==> src/rtl/nibble_serial_adder.sv <==
// Multi-nibble adder that sequences one external 4-bit ripple adder, LSB nibble first.
// Optional subtract mode: define SERIAL_ADDER_SUB_EN to add the "sub" input.
module nibble_serial_adder #(
    parameter int unsigned NIBBLES = 4
) (
    input  logic                 clk,
    input  logic                 rst,
    input  logic                 in_valid,
    output logic                 in_ready,
    input  logic [4*NIBBLES-1:0] op_a,
    input  logic [4*NIBBLES-1:0] op_b,
    input  logic                 cin,
`ifdef SERIAL_ADDER_SUB_EN
    input  logic                 sub,
`endif
    output logic [3:0]           fa_add,
    output logic [3:0]           fa_aug,
    output logic                 fa_preC,
    input  logic [3:0]           fa_sum,
    input  logic                 fa_proC,
    output logic                 out_valid,
    input  logic                 out_ready,
    output logic [4*NIBBLES-1:0] result,
    output logic                 cout
);

    localparam int unsigned W     = 4 * NIBBLES;
    localparam int unsigned IDX_W = (NIBBLES > 1) ? $clog2(NIBBLES) : 1;
    localparam logic [IDX_W-1:0] LAST_IDX = IDX_W'(NIBBLES - 1);

    typedef enum logic [1:0] {
        S_IDLE = 2'd0,
        S_RUN  = 2'd1,
        S_DONE = 2'd2
    } state_t;

    state_t           state_q, state_d;
    logic [IDX_W-1:0] idx_q;
    logic [W-1:0]     a_q, b_q, result_q;
    logic             carry_q, cout_q;
    logic             accept, last;
    logic [W-1:0]     b_load;
    logic             carry_load;

    assign accept = in_valid && (state_q == S_IDLE);
    assign last   = (idx_q == LAST_IDX);

    // Subtraction is a + ~b + 1, so only the latched augend and seed carry change.
`ifdef SERIAL_ADDER_SUB_EN
    assign b_load     = sub ? ~op_b : op_b;
    assign carry_load = sub ? 1'b1 : cin;
`else
    assign b_load     = op_b;
    assign carry_load = cin;
`endif

    always_ff @(posedge clk or posedge rst) begin
        if (rst) begin
            state_q <= S_IDLE;
        end else begin
            state_q <= state_d;
        end
    end

    always_comb begin
        state_d = state_q;
        case (state_q)
            S_IDLE:  if (accept) state_d = S_RUN;
            S_RUN:   if (last) state_d = S_DONE;
            S_DONE:  if (out_ready) state_d = S_IDLE;
            default: state_d = S_IDLE;
        endcase
    end

    // Operand capture and per-nibble accumulation of the external adder's result.
    always_ff @(posedge clk or posedge rst) begin
        if (rst) begin
            a_q      <= '0;
            b_q      <= '0;
            carry_q  <= 1'b0;
            idx_q    <= '0;
            result_q <= '0;
            cout_q   <= 1'b0;
        end else if (accept) begin
            a_q      <= op_a;
            b_q      <= b_load;
            carry_q  <= carry_load;
            idx_q    <= '0;
            result_q <= '0;
        end else if (state_q == S_RUN) begin
            result_q[4*32'(idx_q) +: 4] <= fa_sum;
            carry_q                     <= fa_proC;
            if (last) begin
                cout_q <= fa_proC;
            end else begin
                idx_q <= idx_q + IDX_W'(1);
            end
        end
    end

    assign in_ready  = (state_q == S_IDLE);
    assign out_valid = (state_q == S_DONE);
    assign result    = result_q;
    assign cout      = cout_q;

    assign fa_add  = (state_q == S_RUN) ? a_q[4*32'(idx_q) +: 4] : 4'h0;
    assign fa_aug  = (state_q == S_RUN) ? b_q[4*32'(idx_q) +: 4] : 4'h0;
    assign fa_preC = (state_q == S_RUN) ? carry_q : 1'b0;

endmodule

==> config.mk <==
export PLATFORM = ihp-sg13g2
export DESIGN_NAME = nibble_serial_adder
export DESIGN_NICKNAME = d
export VERILOG_FILES = /design/src/rtl/nibble_serial_adder.sv
export SDC_FILE = /design/constraint.sdc
export NUM_CORES = 1
export LEC_CHECK = 0
export ABC_AREA = 1
export BUFFER_PORTS_ARGS = -buffer_cell sg13g2_buf_2
export CAP_MARGIN = 30
export CORE_MARGIN = 22
export CORE_UTILIZATION = 25
export DETAILED_ROUTE_END_ITERATION = 12
export GPL_ROUTABILITY_DRIVEN = 0
export PLACE_DENSITY = 0.5
export SYNTH_ARGS = -nofsm -noshare
export SYNTH_HDL_FRONTEND = slang
export SYNTH_SLANG_ARGS = --single-unit
export TNS_END_PERCENT = 1
==> constraint.sdc <==
create_clock -name clk -period 1.3 [get_ports clk]
set_input_delay 0.13 -clock clk [delete_from_list [all_inputs] [get_ports clk]]
set_output_delay 0.13 -clock clk [all_outputs]
set_load 0.01 [all_outputs]
==> ihp-sg13g2_excerpts/config.mk <==
# Excerpt of ihp-sg13g2/config.mk
# The design's config.mk overrides what is set with ?=.
export DONT_USE_CELLS += \
sg13g2_lgcp_1 \
sg13g2_sighold \
sg13g2_slgcp_1 \
sg13g2_dfrbp_2
export IO_PLACER_V ?= Metal2
export IO_PLACER_H ?= Metal3
export MIN_ROUTING_LAYER    ?= Metal2
export MAX_ROUTING_LAYER    ?= Metal5
==> ihp-sg13g2_excerpts/tech.lef <==
# Excerpt of ihp-sg13g2/lef/sg13g2_tech.lef
LAYER Metal2
  TYPE ROUTING ;
  DIRECTION VERTICAL ;
  PITCH 0.48 ;
  WIDTH 0.20 ;
END Metal2
LAYER Metal3
  TYPE ROUTING ;
  DIRECTION HORIZONTAL ;
  PITCH 0.42 ;
  WIDTH 0.20 ;
END Metal3
LAYER Metal4
  TYPE ROUTING ;
  DIRECTION VERTICAL ;
  PITCH 0.48 ;
  WIDTH 0.20 ;
END Metal4
LAYER Metal5
  TYPE ROUTING ;
  DIRECTION HORIZONTAL ;
  PITCH 0.42 ;
  WIDTH 0.20 ;
END Metal5
# Excerpt of ihp-sg13g2/lef/sg13g2_stdcell.lef
SITE CoreSite
  CLASS CORE ;
  SIZE 0.48 BY 3.78 ;
END CoreSite
==> ihp-sg13g2_excerpts/setRC.tcl <==
# Excerpt of ihp-sg13g2/setRC.tcl
# kohm/um and pF/um, for estimates until the routed wires are extracted.
set_layer_rc -layer Metal2 -resistance 2.53519E-03 -capacitance 1.69121E-04
set_layer_rc -layer Metal3 -resistance 1.54329E-03 -capacitance 1.82832E-04
set_layer_rc -layer Metal4 -resistance 6.31424E-04 -capacitance 1.66454E-04
set_layer_rc -layer Metal5 -resistance 6.84051E-04 -capacitance 8.57431E-05
set_wire_rc -signal -resistance 2.07259E-03 -capacitance 1.73072E-04
set_wire_rc -clock -resistance 2.48603E-03 -capacitance 1.44812E-04
==> ihp-sg13g2_excerpts/cells.lib <==
/* An excerpt, not the whole library; the values are those that the flow read. Cells: for some kinds
   of gate, the type with the most total area after synthesis of the first run. Some cells of the
   worst setup path after synthesis of the first run are included. Delay tables are given for some
   arcs of that path, cut to the rows and columns near its slews and loads. Everything else is left
   out. */
/* ihp-sg13g2/lib/sg13g2_stdcell_typ_1p20V_25C.lib */
library (sg13g2_stdcell_typ_1p20V_25C) {
  delay_model : table_lookup;
  capacitive_load_unit (1,pf);
  leakage_power_unit : "1pW";
  time_unit : "1ns";
  voltage_unit : "1V";
  nom_temperature : 25;
  nom_voltage : 1.2;
  operating_conditions (sg13g2_stdcell_typ_1p20V_25C) {
    process : 1;
    temperature : 25;
    voltage : 1.2;
  }
  lu_table_template (TIMING_DELAY_7x7ds1) {
    variable_1 : input_net_transition;
    variable_2 : total_output_net_capacitance;
  }
  cell (sg13g2_buf_1) {
    area : 7.2576;
    pin (X) {
      direction : "output";
      function : "A";
      timing () {
        related_pin : "A";
        timing_sense : positive_unate;
        timing_type : combinational;
        cell_rise (TIMING_DELAY_7x7ds1) {
          index_1 ("0.0186, 0.0966");
          index_2 ("0.001, 0.0234, 0.039, 0.0648");
          values ( \
            "0.0497009, 0.115315, 0.158891, 0.230819", \
            "0.0829743, 0.149228, 0.192875, 0.26469" \
          );
        }
      }
    }
    pin (A) {
      direction : "input";
      capacitance : 0.00226339;
    }
  }
  cell (sg13g2_buf_8) {
    area : 23.5872;
    pin (X) {
      direction : "output";
      function : "A";
      timing () {
        related_pin : "A";
        timing_sense : positive_unate;
        timing_type : combinational;
        cell_rise (TIMING_DELAY_7x7ds1) {
          index_1 ("0.0186, 0.0966");
          index_2 ("0.001, 0.1872");
          values ( \
            "0.0558704, 0.128711", \
            "0.0936785, 0.167695" \
          );
        }
      }
    }
    pin (A) {
      direction : "input";
      capacitance : 0.00856578;
    }
  }
  cell (sg13g2_dfrbpq_1) {
    area : 48.9888;
    cell_leakage_power : 510.516;
    pin (Q) {
      direction : "output";
      function : "IQ";
      timing () {
        related_pin : "CLK";
        timing_sense : non_unate;
        timing_type : rising_edge;
        cell_rise (TIMING_DELAY_7x7ds1) {
          index_1 ("0.0186, 0.0966, 0.174");
          index_2 ("0.001, 0.0234, 0.039");
          values ( \
            "0.156312, 0.221556, 0.264872", \
            "0.193883, 0.259702, 0.303134", \
            "0.219552, 0.28525, 0.328671" \
          );
        }
      }
    }
    pin (CLK) {
      direction : "input";
      capacitance : 0.00276968;
    }
    pin (D) {
      direction : "input";
      capacitance : 0.00141962;
    }
    pin (RESET_B) {
      direction : "input";
      capacitance : 0.00508666;
    }
    ff (IQ,IQN) {
      clear : "RESET_B'";
      clocked_on : "CLK";
      next_state : "D";
    }
  }
  cell (sg13g2_inv_1) {
    area : 5.4432;
    cell_leakage_power : 63.0032;
    pin (Y) {
      direction : "output";
      function : "!(A)";
    }
    pin (A) {
      direction : "input";
      capacitance : 0.00286745;
    }
  }
  cell (sg13g2_nand2_1) {
    area : 7.2576;
    cell_leakage_power : 81.2456;
    pin (Y) {
      direction : "output";
      function : "!(A*B)";
      timing () {
        related_pin : "B";
        timing_sense : negative_unate;
        timing_type : combinational;
        cell_rise (TIMING_DELAY_7x7ds1) {
          index_1 ("0.0186, 0.0966, 0.174");
          index_2 ("0.001, 0.0234");
          values ( \
            "0.0264791, 0.090237", \
            "0.0522366, 0.133473", \
            "0.0659379, 0.1681" \
          );
        }
      }
    }
    pin (A) {
      direction : "input";
      capacitance : 0.00288593;
    }
    pin (B) {
      direction : "input";
      capacitance : 0.00297812;
    }
  }
  cell (sg13g2_nand3_1) {
    area : 9.072;
    pin (Y) {
      direction : "output";
      function : "!(A*B*C)";
      timing () {
        related_pin : "B";
        timing_sense : negative_unate;
        timing_type : combinational;
        cell_fall (TIMING_DELAY_7x7ds1) {
          index_1 ("0.0966, 0.174, 0.3294");
          index_2 ("0.001, 0.0234, 0.039");
          values ( \
            "0.0793009, 0.223065, 0.316535", \
            "0.0964369, 0.254611, 0.349713", \
            "0.119542, 0.308527, 0.411013" \
          );
        }
      }
    }
    pin (A) {
      direction : "input";
      capacitance : 0.00287977;
    }
    pin (B) {
      direction : "input";
      capacitance : 0.00300949;
    }
    pin (C) {
      direction : "input";
      capacitance : 0.00297917;
    }
  }
  cell (sg13g2_nor2_1) {
    area : 7.2576;
    cell_leakage_power : 82.9235;
    pin (Y) {
      direction : "output";
      function : "!(A+B)";
      timing () {
        related_pin : "A";
        timing_sense : negative_unate;
        timing_type : combinational;
        cell_fall (TIMING_DELAY_7x7ds1) {
          index_1 ("0.0186, 0.0966");
          index_2 ("0.001, 0.0234");
          values ( \
            "0.025147, 0.0766595", \
            "0.0514367, 0.123247" \
          );
        }
      }
    }
    pin (A) {
      direction : "input";
      capacitance : 0.00304068;
    }
    pin (B) {
      direction : "input";
      capacitance : 0.00291906;
    }
  }
  cell (sg13g2_nor2b_1) {
    area : 9.072;
    pin (Y) {
      direction : "output";
      function : "!(A+!B_N)";
      timing () {
        related_pin : "A";
        timing_sense : negative_unate;
        timing_type : combinational;
        cell_rise (TIMING_DELAY_7x7ds1) {
          index_1 ("0.0186, 0.0966");
          index_2 ("0.001, 0.0234");
          values ( \
            "0.035322, 0.168088", \
            "0.0582541, 0.20336" \
          );
        }
      }
    }
    pin (A) {
      direction : "input";
      capacitance : 0.00292348;
    }
    pin (B_N) {
      direction : "input";
      capacitance : 0.00226593;
    }
  }
  cell (sg13g2_o21ai_1) {
    area : 9.072;
    cell_leakage_power : 126.64;
    pin (Y) {
      direction : "output";
      function : "!((A1+A2)*B1)";
    }
    pin (A1) {
      direction : "input";
      capacitance : 0.00337155;
    }
    pin (A2) {
      direction : "input";
      capacitance : 0.0033406;
    }
    pin (B1) {
      direction : "input";
      capacitance : 0.00320963;
    }
  }
}
### Word level (Yosys, flattened, before mapping)

Cells that the tools add are included.

| word-level totals | value |
|---|---|
| register bits after elaboration | 54 |
| bits of input ports | 42 |
| output and inout port bits | 28 |
| logic and storage cells | 42 |

| operators by class | value |
|---|---|
| $add $sub $neg | 2 |
| equal/unequal tests | 7 |
| shift operators | 4 |
| multiplexer cells | 15 |
| bitwise operators | 1 |
| reduce and logical (&&, ||, !) cells | 6 |

Operators by type and width:

| cell | count |
|---|---|
| $neg A4 Y34 | 1 |
| $shift A4 B34 Y16 const A | 1 |
| $shiftx A4 B34 Y16 | 1 |
| $mux W16 | 2 |
| $shiftx A16 B5 Y4 | 2 |
| $bwmux W16 | 1 |
| $mux W2 | 6 |
| $mux W4 | 2 |
| $pmux W2 S3 | 1 |
| $reduce_and A3 Y1 | 2 |
| $eq A2 B2 Y1 const B | 2 |
| $ne A2 B1 Y1 const B | 2 |
| $ne A2 B2 Y1 const B | 2 |
| $mux W1 | 3 |
| $add A2 B1 Y2 const B | 1 |
| $eq A2 B1 Y1 const B | 1 |
| $logic_not A2 Y1 | 1 |
| $reduce_and A2 Y1 | 1 |
| $reduce_bool A2 Y1 | 1 |
| $logic_and A1 B1 Y1 | 1 |
| $not A1 Y1 | 1 |

### Depth between registers and ports, before layout

Gate-level depths: netlist of the first run.

| depth | value |
|---|---|
| depth after elaboration | 5 |
| depth in mapped cells | 7 |
| depth with buffers taken out | 6 |

### Worst setup path after synthesis of the first run

OpenSTA, ideal clock, no wires.

| timing path | value |
|---|---|
| path type | register to output |
| from | register idx_q[0] |
| to | output fa_add[2] |
| data arrival time | 700 ps |
| required time | 1170 ps |
| setup slack | 470 ps |
| stages on the path, launching flop included | 7 |
| buffers on the path | 2 |
| cell sequence | dfrbpq_1 buf_8 buf_1 nand3_1 nand2_1 nor2_1 nor2b_1 |

| on the way | value |
|---|---|
| cells in the longest elaborated chain, start to end | 2 |

RTL lines:

| item | RTL line | text |
|---|---|---|
| from (decl) | 38 | `logic [IDX_W-1:0] idx_q;` |
| from (signal assigned) | 96 | `idx_q <= idx_q + IDX_W'(1);` |
| $shiftx A16 B5 Y4 | 106 | `assign fa_add = (state_q == S_RUN) ? a_q[4*32'(idx_q) +: 4] : 4'h0;` |
| $mux W4 | 106 |  |
| to (decl) | 16 | `output logic [3:0] fa_add,` |

Every way passes these cells.

### Final worst setup path of the first run

| timing path | value |
|---|---|
| from | register idx_q[0] |
| to | output fa_add[0] |

Same word-level chain as after synthesis.

### The excerpt's cells in the synthesized netlist of the first run

Cells by type:

| cell type | count | area (µm²) |
|---|---|---|
| dfrbpq_1 | 54 | 2645.4 |
| nand2_1 | 96 | 696.7 |
| nand3_1 | 42 | 381.0 |
| o21ai_1 | 35 | 317.5 |
| inv_1 | 48 | 261.3 |
| nor2_1 | 13 | 94.3 |
| nor2b_1 | 9 | 81.6 |
| buf_8 | 2 | 47.2 |
| buf_1 | 4 | 29.0 |
| other types (6) | 20 | 219.5 |
| total | 323 | 4773.7 |

### Slew, load and delay along the worst setup path after synthesis of the first run

OpenSTA, ideal clock, no wires.

| start of the path | value |
|---|---|
| path type | register to output |
| launch clock arrival | 0.0000 ns |

Arcs:

| cell type | pins | transitions | slew at the input (ns) | fanout | load (pF) | cell delay (ns) | arrival at the output (ns) |
|---|---|---|---|---|---|---|---|
| dfrbpq_1 | CLK -> Q | rise -> rise | 0.0000 | 3 | 0.0147 | 0.1872 | 0.1872 |
| buf_8 | A -> X | rise -> rise | 0.0698 | 10 | 0.0328 | 0.0933 | 0.2805 |
| buf_1 | A -> X | rise -> rise | 0.0319 | 10 | 0.0314 | 0.1436 | 0.4241 |
| nand3_1 | B -> Y | rise -> fall | 0.1361 | 1 | 0.0029 | 0.1006 | 0.5247 |
| nand2_1 | B -> Y | fall -> rise | 0.0678 | 1 | 0.0030 | 0.0494 | 0.5741 |
| nor2_1 | A -> Y | rise -> fall | 0.0357 | 1 | 0.0028 | 0.0355 | 0.6096 |
| nor2b_1 | A -> Y | fall -> rise | 0.0233 | 1 | 0.0100 | 0.0904 | 0.7000 |

| end of the path | value |
|---|---|
| data arrival time | 0.7000 ns |
| required time | 1.1700 ns |
| setup slack | 0.4700 ns |

==> impl_metrics.toml, run 1 <==
[status]
status = "complete, no violations"

[yosys]
netlist_instances = 323
netlist_top_cells_count = "nand2_1, dfrbpq_1, inv_1"
syn_nets = 365
synthDistinctLibCells = 15
synth.most_common_cell = "nand2_1"
synth_compound_area_share_pct = 7.60
postSynthAreaPerCell_sq_um = 14.8
synth-xor-area-share_pct = 0
yosys.area_share.simple_pct = 27.8
syn-cell-area_sq_um = 4770
seq_area_frac_synth_pct = 55.4
synthMuxAreaShare_pct = 0
synth_top_area_cell = "dfrbpq_1"
yosysTopAreaCellShare_pct = 55.4
synthTopCellsByArea = "dfrbpq_1, nand2_1, nand3_1"
synth-main-ff-cell = "dfrbpq_1"
ys_ff_latch = 54
ys_warn_count = 1
synth_comb_area_leader = "simple AND/OR/NAND/NOR gates"

[timing]
whs_ns = 0.0553
drv_slew = 0
hold_viol = 0
rsz0062_at_grt = "no"
finalCriticalPeriod_ns = 1.16
setup_viol = 0
post-route-period-util_pct = 89.0
fin_skew_ns = 0.00566
slew_headroom_pct = 90.5
fmax_ghz = 0.864
tns_ns = 0
fanout_violations = 0
worst_slew_pin_slew_ns = 0.238
setup_ws_ns = 0.143

[routing]
drtAntennaViolNets = 0
detail_route.wl_per_cell_um = 24.6
route.metal4.wl_um = 39
route.metal3.wl_um = 4670
drc = 0
drt-initial-drc-count = 61
first_pass_iters = 4
vias = 2270
metal2_length_um = 5870
detail_route.wirelength_um = 10600
avgViaCountPerCell = 5.28

[final_layout]
drive_above_1_share_pct = 23.7
antennaDiodeCount = 0
multi_input_area_sq_um = 1690
final_nets = 472
area_delta_synth_final_pct = 19.8
final-instance-count-excl-fill = 430
regArea_sq_um = 2650
fill_cells = 1339

[floorplan]
core_sq_um = 18700
die_x_um = 182
start_util_pct = 25.5
rows = 36
taps = 0
die_area_sq_um = 33200
die_y_um = 182
ios = 70

[power_and_ir_drop]
total_power_mw = 6.24
leakagePower_nw = 823
ir_drop_mv = 11.0
power.density_nw_per_um2 = 1090

[critical_path]
critPathKind = "register to output pin"
worstPathRequired_ns = 1.17
cp-end-kind = "output pin"
path_max_fanout = 7
start_kind = "register"
critPathArrivalTime_ns = 1.03

[global_routing]
grt_usage_pct = 4.35
grt_pass1_vias = 2394
metal4_usage_pct = 0
grt_overflow = 0
antenna_found_initial = 0
grt_pass1_wl_um = 16000
top_usage_layer = "Metal2"
grt_util_metal3_pct = 6.96
grt_max_degree = 9
grtUsagemetal2_pct = 10.9

[placed_design]
place_ws_ns = 0.256
port_buffers = 69
dp_hpwl_um = 8590
dp.cells = 415

[cts]
cts_buffers = 9
clock_latency_ns = 0.24
clk_path_buf_depth = 2
clk_pin_slew_ns = 0.05
postCtsHoldBufs = 0
cts_root_buffer = "buf_4"
cts.sinks = 54
htreeDepth = 3
cts_tree = "built"

[flow_run]
drv_cap = 0

[hold_path]
hold_class = "primary input to register"
[sequential cells by signal, summed over array words and instances (netlist names)]
name	flops
carry_q	1
a_q	16
b_q	16
idx_q	2
state_q	2
cout	1
result	16
[cell usage in the layout (no fill, tap or decap), types with 3 or more instances in the layout]
cell type	instances
nand2_1	96
buf_2	81
nor2b_1	9
nor2_2	3
nand2_2	3
inv_1	48
o21ai_1	35
a21oi_1	5
dfrbpq_1	52
buf_4	10
nor2_1	13
buf_1	27
nand3_1	42
[per-layer routing]
layer   vias to the layer above  part of all wire (%)
Metal5                        -                     0
Metal4                        0                  0.37
Metal3                       10                    44
Metal2                      993                    55
Metal1                     1267                     -
[cell families after synthesis]
| family | after synthesis |
|---|---|
| buf+inv | 62 |
| flops | 54 |
| simple gates | 167 |
| compound gates | 40 |
[stage by stage]
step           utilization, %  instance area (sq um)
2_1_floorplan               -                   4770
3_3_place_gp             29.5                   5520
3_5_place_dp             29.5                   5520
4_1_cts                  30.2                   5670
5_1_grt                  30.5                   5720
6_report                 30.5                   5720
[repair_timing]
action	4_1_cts	5_1_grt
hold endpoints to repair	0	0
pin swaps	0	2
endpoints found under the setup margin	2	8
setup buffers	0	4
resized for setup	2	10
[critical path: stages (launching register included)]
cell and delay (ns):
dfrbpq_2 0.22, inv_2 0.07, buf_2 0.11, nand3_1 0.07, nand2_1 0.04, nor2_1 0.04, nor2b_1 0.10, buf_2 0.12
[power breakdown]
group          internal (mW)  switching, mW
Sequential              3.30          0.281
Combinational          0.852           1.18
Clock                  0.260          0.370
Total                   4.41           1.83
[final timing paths]
kind                            start        end  slack [ns]  depth (start not counted)
min in group asynchronous         rst     a_q[2]        0.26                          2
setup / recovery             idx_q[0]  fa_add[0]        0.14                          7
max in group asynchronous         rst    b_q[13]        0.74                          3
hold reg to reg               b_q[15]    b_q[15]        0.29                          2
hold / removal                op_b[5]     b_q[5]        0.06                          3
setup reg to reg           state_q[1]     b_q[4]        0.25                          5
[area by class of cell]
class | instances | area share, %
timing repair buffer | 110 | 16.9
clock inverter | 2 | 0.190
inverter | 48 | 4.70
clock buffer | 9 | 2.28
multi-input combinational | 207 | 29.6
sequential | 54 | 46.3
(Power assumes the default switching activity.)
==> inputs of run 2 (changes only) <==
- CORE_MARGIN: 22 -> 20
==> impl_metrics.toml, run 2 (same netlist as run 1, synthesis figures left out) <==
[status]
status = "complete, no violations"

[critical_path]
cp-end-kind = "output pin"
critPathArrivalTime_ns = 1.05
start_kind = "register"
worstPathRequired_ns = 1.17
path_max_fanout = 7
critPathKind = "register to output pin"

[routing]
detail_route.wl_per_cell_um = 24.3
avgViaCountPerCell = 5.33
first_pass_iters = 4
vias = 2269
detail_route.wirelength_um = 10400
drtAntennaViolNets = 0
drc = 0
drt-initial-drc-count = 56

[final_layout]
fill_cells = 1260
mostFrequentLayoutCells = "nand2_1, buf_2, dfrbpq_1, inv_1, nand3_1"
area_delta_synth_final_pct = 19.3
antennaDiodeCount = 0
final-instance-count-excl-fill = 426
drive_above_1_share_pct = 24.4
final_nets = 468
mostFrequentLayoutCell = "nand2_1"

[cts]
clk_pin_slew_ns = 0.05
cts_buffers = 9
clock_latency_ns = 0.23
htreeDepth = 3
clk_path_buf_depth = 2
cts.sinks = 54
cts_root_buffer = "buf_4"
postCtsHoldBufs = 0
cts_tree = "built"

[timing]
worst_slew_pin_slew_ns = 0.248
fmax_ghz = 0.844
post-route-period-util_pct = 91.1
fanout_violations = 0
tns_ns = 0
slew_headroom_pct = 90.1
fin_skew_ns = 0.00479
hold_viol = 0
whs_ns = 0.0636
rsz0062_at_grt = "no"
setup_viol = 0
finalCriticalPeriod_ns = 1.18
drv_slew = 0

[global_routing]
grt_max_degree = 9
grt_pass1_wl_um = 15800
grt_overflow = 0
grt_usage_pct = 4.51
grt_pass1_vias = 2416
antenna_found_initial = 0

[floorplan]
rows = 35
ios = 70
die_x_um = 178
core_sq_um = 18200
die_y_um = 178
start_util_pct = 26.2
taps = 0
die_area_sq_um = 31700

[placed_design]
port_buffers = 69
dp_hpwl_um = 8350
dp.cells = 413

[flow_run]
drv_cap = 0

[power_and_ir_drop]
ir_drop_mv = 17.7
power.density_nw_per_um2 = 1090
leakagePower_nw = 801

[hold_path]
hold_class = "primary input to register"
[run 2: path summary, 6_finish.rpt]
path	start	slack (ns)	to	cells past startpoint
worst min register to register	b_q[14]	0.30	b_q[14]	2
worst max register to register	state_q[1]	0.23	b_q[2]	5
worst min-delay path	op_a[0]	0.06	a_q[0]	3
min in group asynchronous	rst	0.28	result[3]	2
worst max-delay path	state_q[0]	0.12	fa_add[1]	5
max in group asynchronous	rst	0.56	a_q[2]	5
[run 2: timing repair]
item                       CTS  global route
setup buffers                2             0
setup endpoints to repair    2             8
pin swaps                    1             0
gates resized for setup      1             7
[run 2: layer usage]
metal	routed length [um]	part of all wire, %	vias up	global-route usage [%]
Metal1	-	-	1260	-
Metal2	5880	57	1001	11.5
Metal3	4440	43	8	7.06
Metal4	44	0.42	0	0
Metal5	0	0	-	0
[run 2: final cells by class]
cell class              count  area (sq um)  area share, %
repair buffers            106           949           16.7
flip-flops and latches     54          2650           46.5
multi-input cells         207          1690           29.7
clock inverters             2          10.9          0.191
clock buffers               9           131           2.29
inverters                  48           265           4.65
[run 2: critical path, stage by stage, from the launching register on]
cell and delay, ns:
dfrbpq_1 0.21, inv_1 0.05, nor2_2 0.12, buf_2 0.15
nor2b_1 0.17, buf_2 0.12
[run 2: metrics by stage]
stage	area, sq um	power, mW	utilization [%]	setup slack (ns)
floorplan	4770	4.83	-	0.0164
global placement	5520	5.60	30.3	0.259
detailed placement	5520	5.61	30.3	0.234
CTS	5680	6.25	31.2	0.00477
global route	5700	6.61	31.2	0.0182
finish	5700	6.19	31.2	0.115
[run 2: power by group]
| group | internal (mW) | switching (mW) |
|---|---|---|
| Combinational | 0.834 | 1.15 |
| Sequential | 3.30 | 0.283 |
| Clock | 0.260 | 0.361 |
==> inputs of run 3 (changes only) <==
- BUFFER_PORTS_ARGS: -buffer_cell sg13g2_buf_2 -> not set
- DONT_BUFFER_PORTS: not set -> 1
- PLACE_DENSITY: 0.5 -> 0.45
==> impl_metrics.toml, run 3 (same netlist as run 1, synthesis figures left out) <==
[status]
status = "complete, no violations"

[critical_path]
r2r-start = "state_q[1]"
critPathBufInv = 1
crit_path_frequent_cell = "nand2_1"
crit_chain = "nor2_2 > buf_2 > nand2_1 > nand2_1 > nor2_1 > nor2b_1"
cp_top_family = "simple AND/OR/NAND/NOR gates"
critPathKind = "register to output pin"
slowest_delay_ns = 0.24
worstPathRequired_ns = 1.17
reg2reg_depth = 5
critPathSlowestCell = "dfrbpq_1"
r2r_slack_ns = 0.33
worstSetupStartpoint = "idx_q[1]"
start_kind = "register"
r2r_end = "a_q[12]"
path_max_fanout = 6
critPathArrivalTime_ns = 1.06
crit_cells = 6
cp-end-kind = "output pin"
endpoint = "fa_aug[0]"

[power_and_ir_drop]
ir_drop_mv = 8.16
leakagePower_nw = 811
total_power_mw = 5.99
power.density_nw_per_um2 = 1070

[hold_path]
min_from = "op_b[4]"
hold_path_depth = 2
hold_class = "primary input to register"

[floorplan]
die_area_sq_um = 31700
core_sq_um = 18200
start_util_pct = 26.2
die_x_um = 178
rows = 35
die_y_um = 178
ios = 70
taps = 0

[global_routing]
antenna_found_initial = 0
grt_pass1_vias = 2278
grt_usage_pct = 4.66
grt_max_degree = 9
grt_overflow = 0
grt_pass1_wl_um = 15900

[routing]
avgViaCountPerCell = 5.59
first_pass_iters = 4
vias = 2180
drtAntennaViolNets = 0
drc = 0
drt-initial-drc-count = 102
detail_route.wl_per_cell_um = 27.4
detail_route.wirelength_um = 10700

[final_layout]
mostFrequentLayoutCell = "nand2_1"
drive_above_1_share_pct = 7.44
regArea_sq_um = 2650
area_delta_synth_final_pct = 16.9
multi_input_area_sq_um = 1690
antennaDiodeCount = 0
mostFrequentLayoutCells = "nand2_1, dfrbpq_1, inv_1, nand3_1, o21ai_1"
final-instance-count-excl-fill = 390
final_nets = 432
fill_cells = 1251

[cts]
clock_latency_ns = 0.24
cts_setup_buffers = 0
cts_tree = "built"
cts_buffers = 9
cts.sinks = 54
clk_pin_slew_ns = 0.05
clk_path_buf_depth = 2
cts_root_buffer = "buf_4"
htreeDepth = 3

[timing]
whs_ns = 0.0124
rsz0062_at_grt = "no"
fin_skew_ns = 0.00621
setup_viol = 0
hold_viol = 0
finalCriticalPeriod_ns = 1.19
post-route-period-util_pct = 91.7
setup_ws_ns = 0.108
tns_ns = 0
fanout_violations = 0
drv_slew = 0
slew_headroom_pct = 89.9
fmax_ghz = 0.839
worst_slew_pin_slew_ns = 0.253

[placed_design]
dp.cells = 348
place_ws_ns = 0.280
dp_hpwl_um = 8560
port_buffers = 0

[flow_run]
drv_cap = 0
run 3: what timing repair did:
item / in CTS / in global routing
pin swaps: 0 / 1
hold buffers: 22 / 9
hold endpoints to repair: 22 / 9
resized for setup: 1 / 8
setup endpoints to repair: 1 / 8
run 3: routing by layer:
layer   wire length, um  vias up  track usage (%)  share of wire, %
Metal4               95        0                0              0.89
Metal2             5940      981             12.1                56
Metal5                0        -                0                 0
Metal1                -     1183                -                 -
Metal3             4640       16             7.10                44
run 3: cell type report:
type | instances | area share (%)
Sequential cell | 54 | 47.4
Multi-Input combinational cell | 207 | 30.4
Timing Repair Buffer | 70 | 15.0
Inverter | 48 | 4.75
Clock buffer | 9 | 2.34
Clock inverter | 2 | 0.195
run 3: worst min path at each step:
stage / end / slack (ns)
3_3_place_gp: a_q[11] / 0.25
2_1_floorplan: a_q[15] / 0.24
3_5_place_dp: a_q[11] / 0.25
5_1_grt: a_q[14] / 0.0007
4_1_cts: b_q[11] / 0.0004
6_report: b_q[4] / 0.01
run 3: stage by stage:
step / util (%) / instance area [sq um]
finish: 30.6 / 5580
global placement: 26.9 / 4910
global route: 30.6 / 5580
detailed placement: 26.9 / 4910
CTS: 29.7 / 5410
floorplan: - / 4770
run 3: worst register-to-register path, stage delays in order (launching register included):
cell	delay, ns
dfrbpq_1	0.21
nor2_2	0.09
nand2_2	0.13
buf_2	0.15
buf_1	0.16
o21ai_1	0.11
run 3: where the power goes:
group	internal, mW	switching, mW
combinational	0.664	1.06
sequential	3.29	0.351
clock	0.260	0.363
total	4.22	1.77
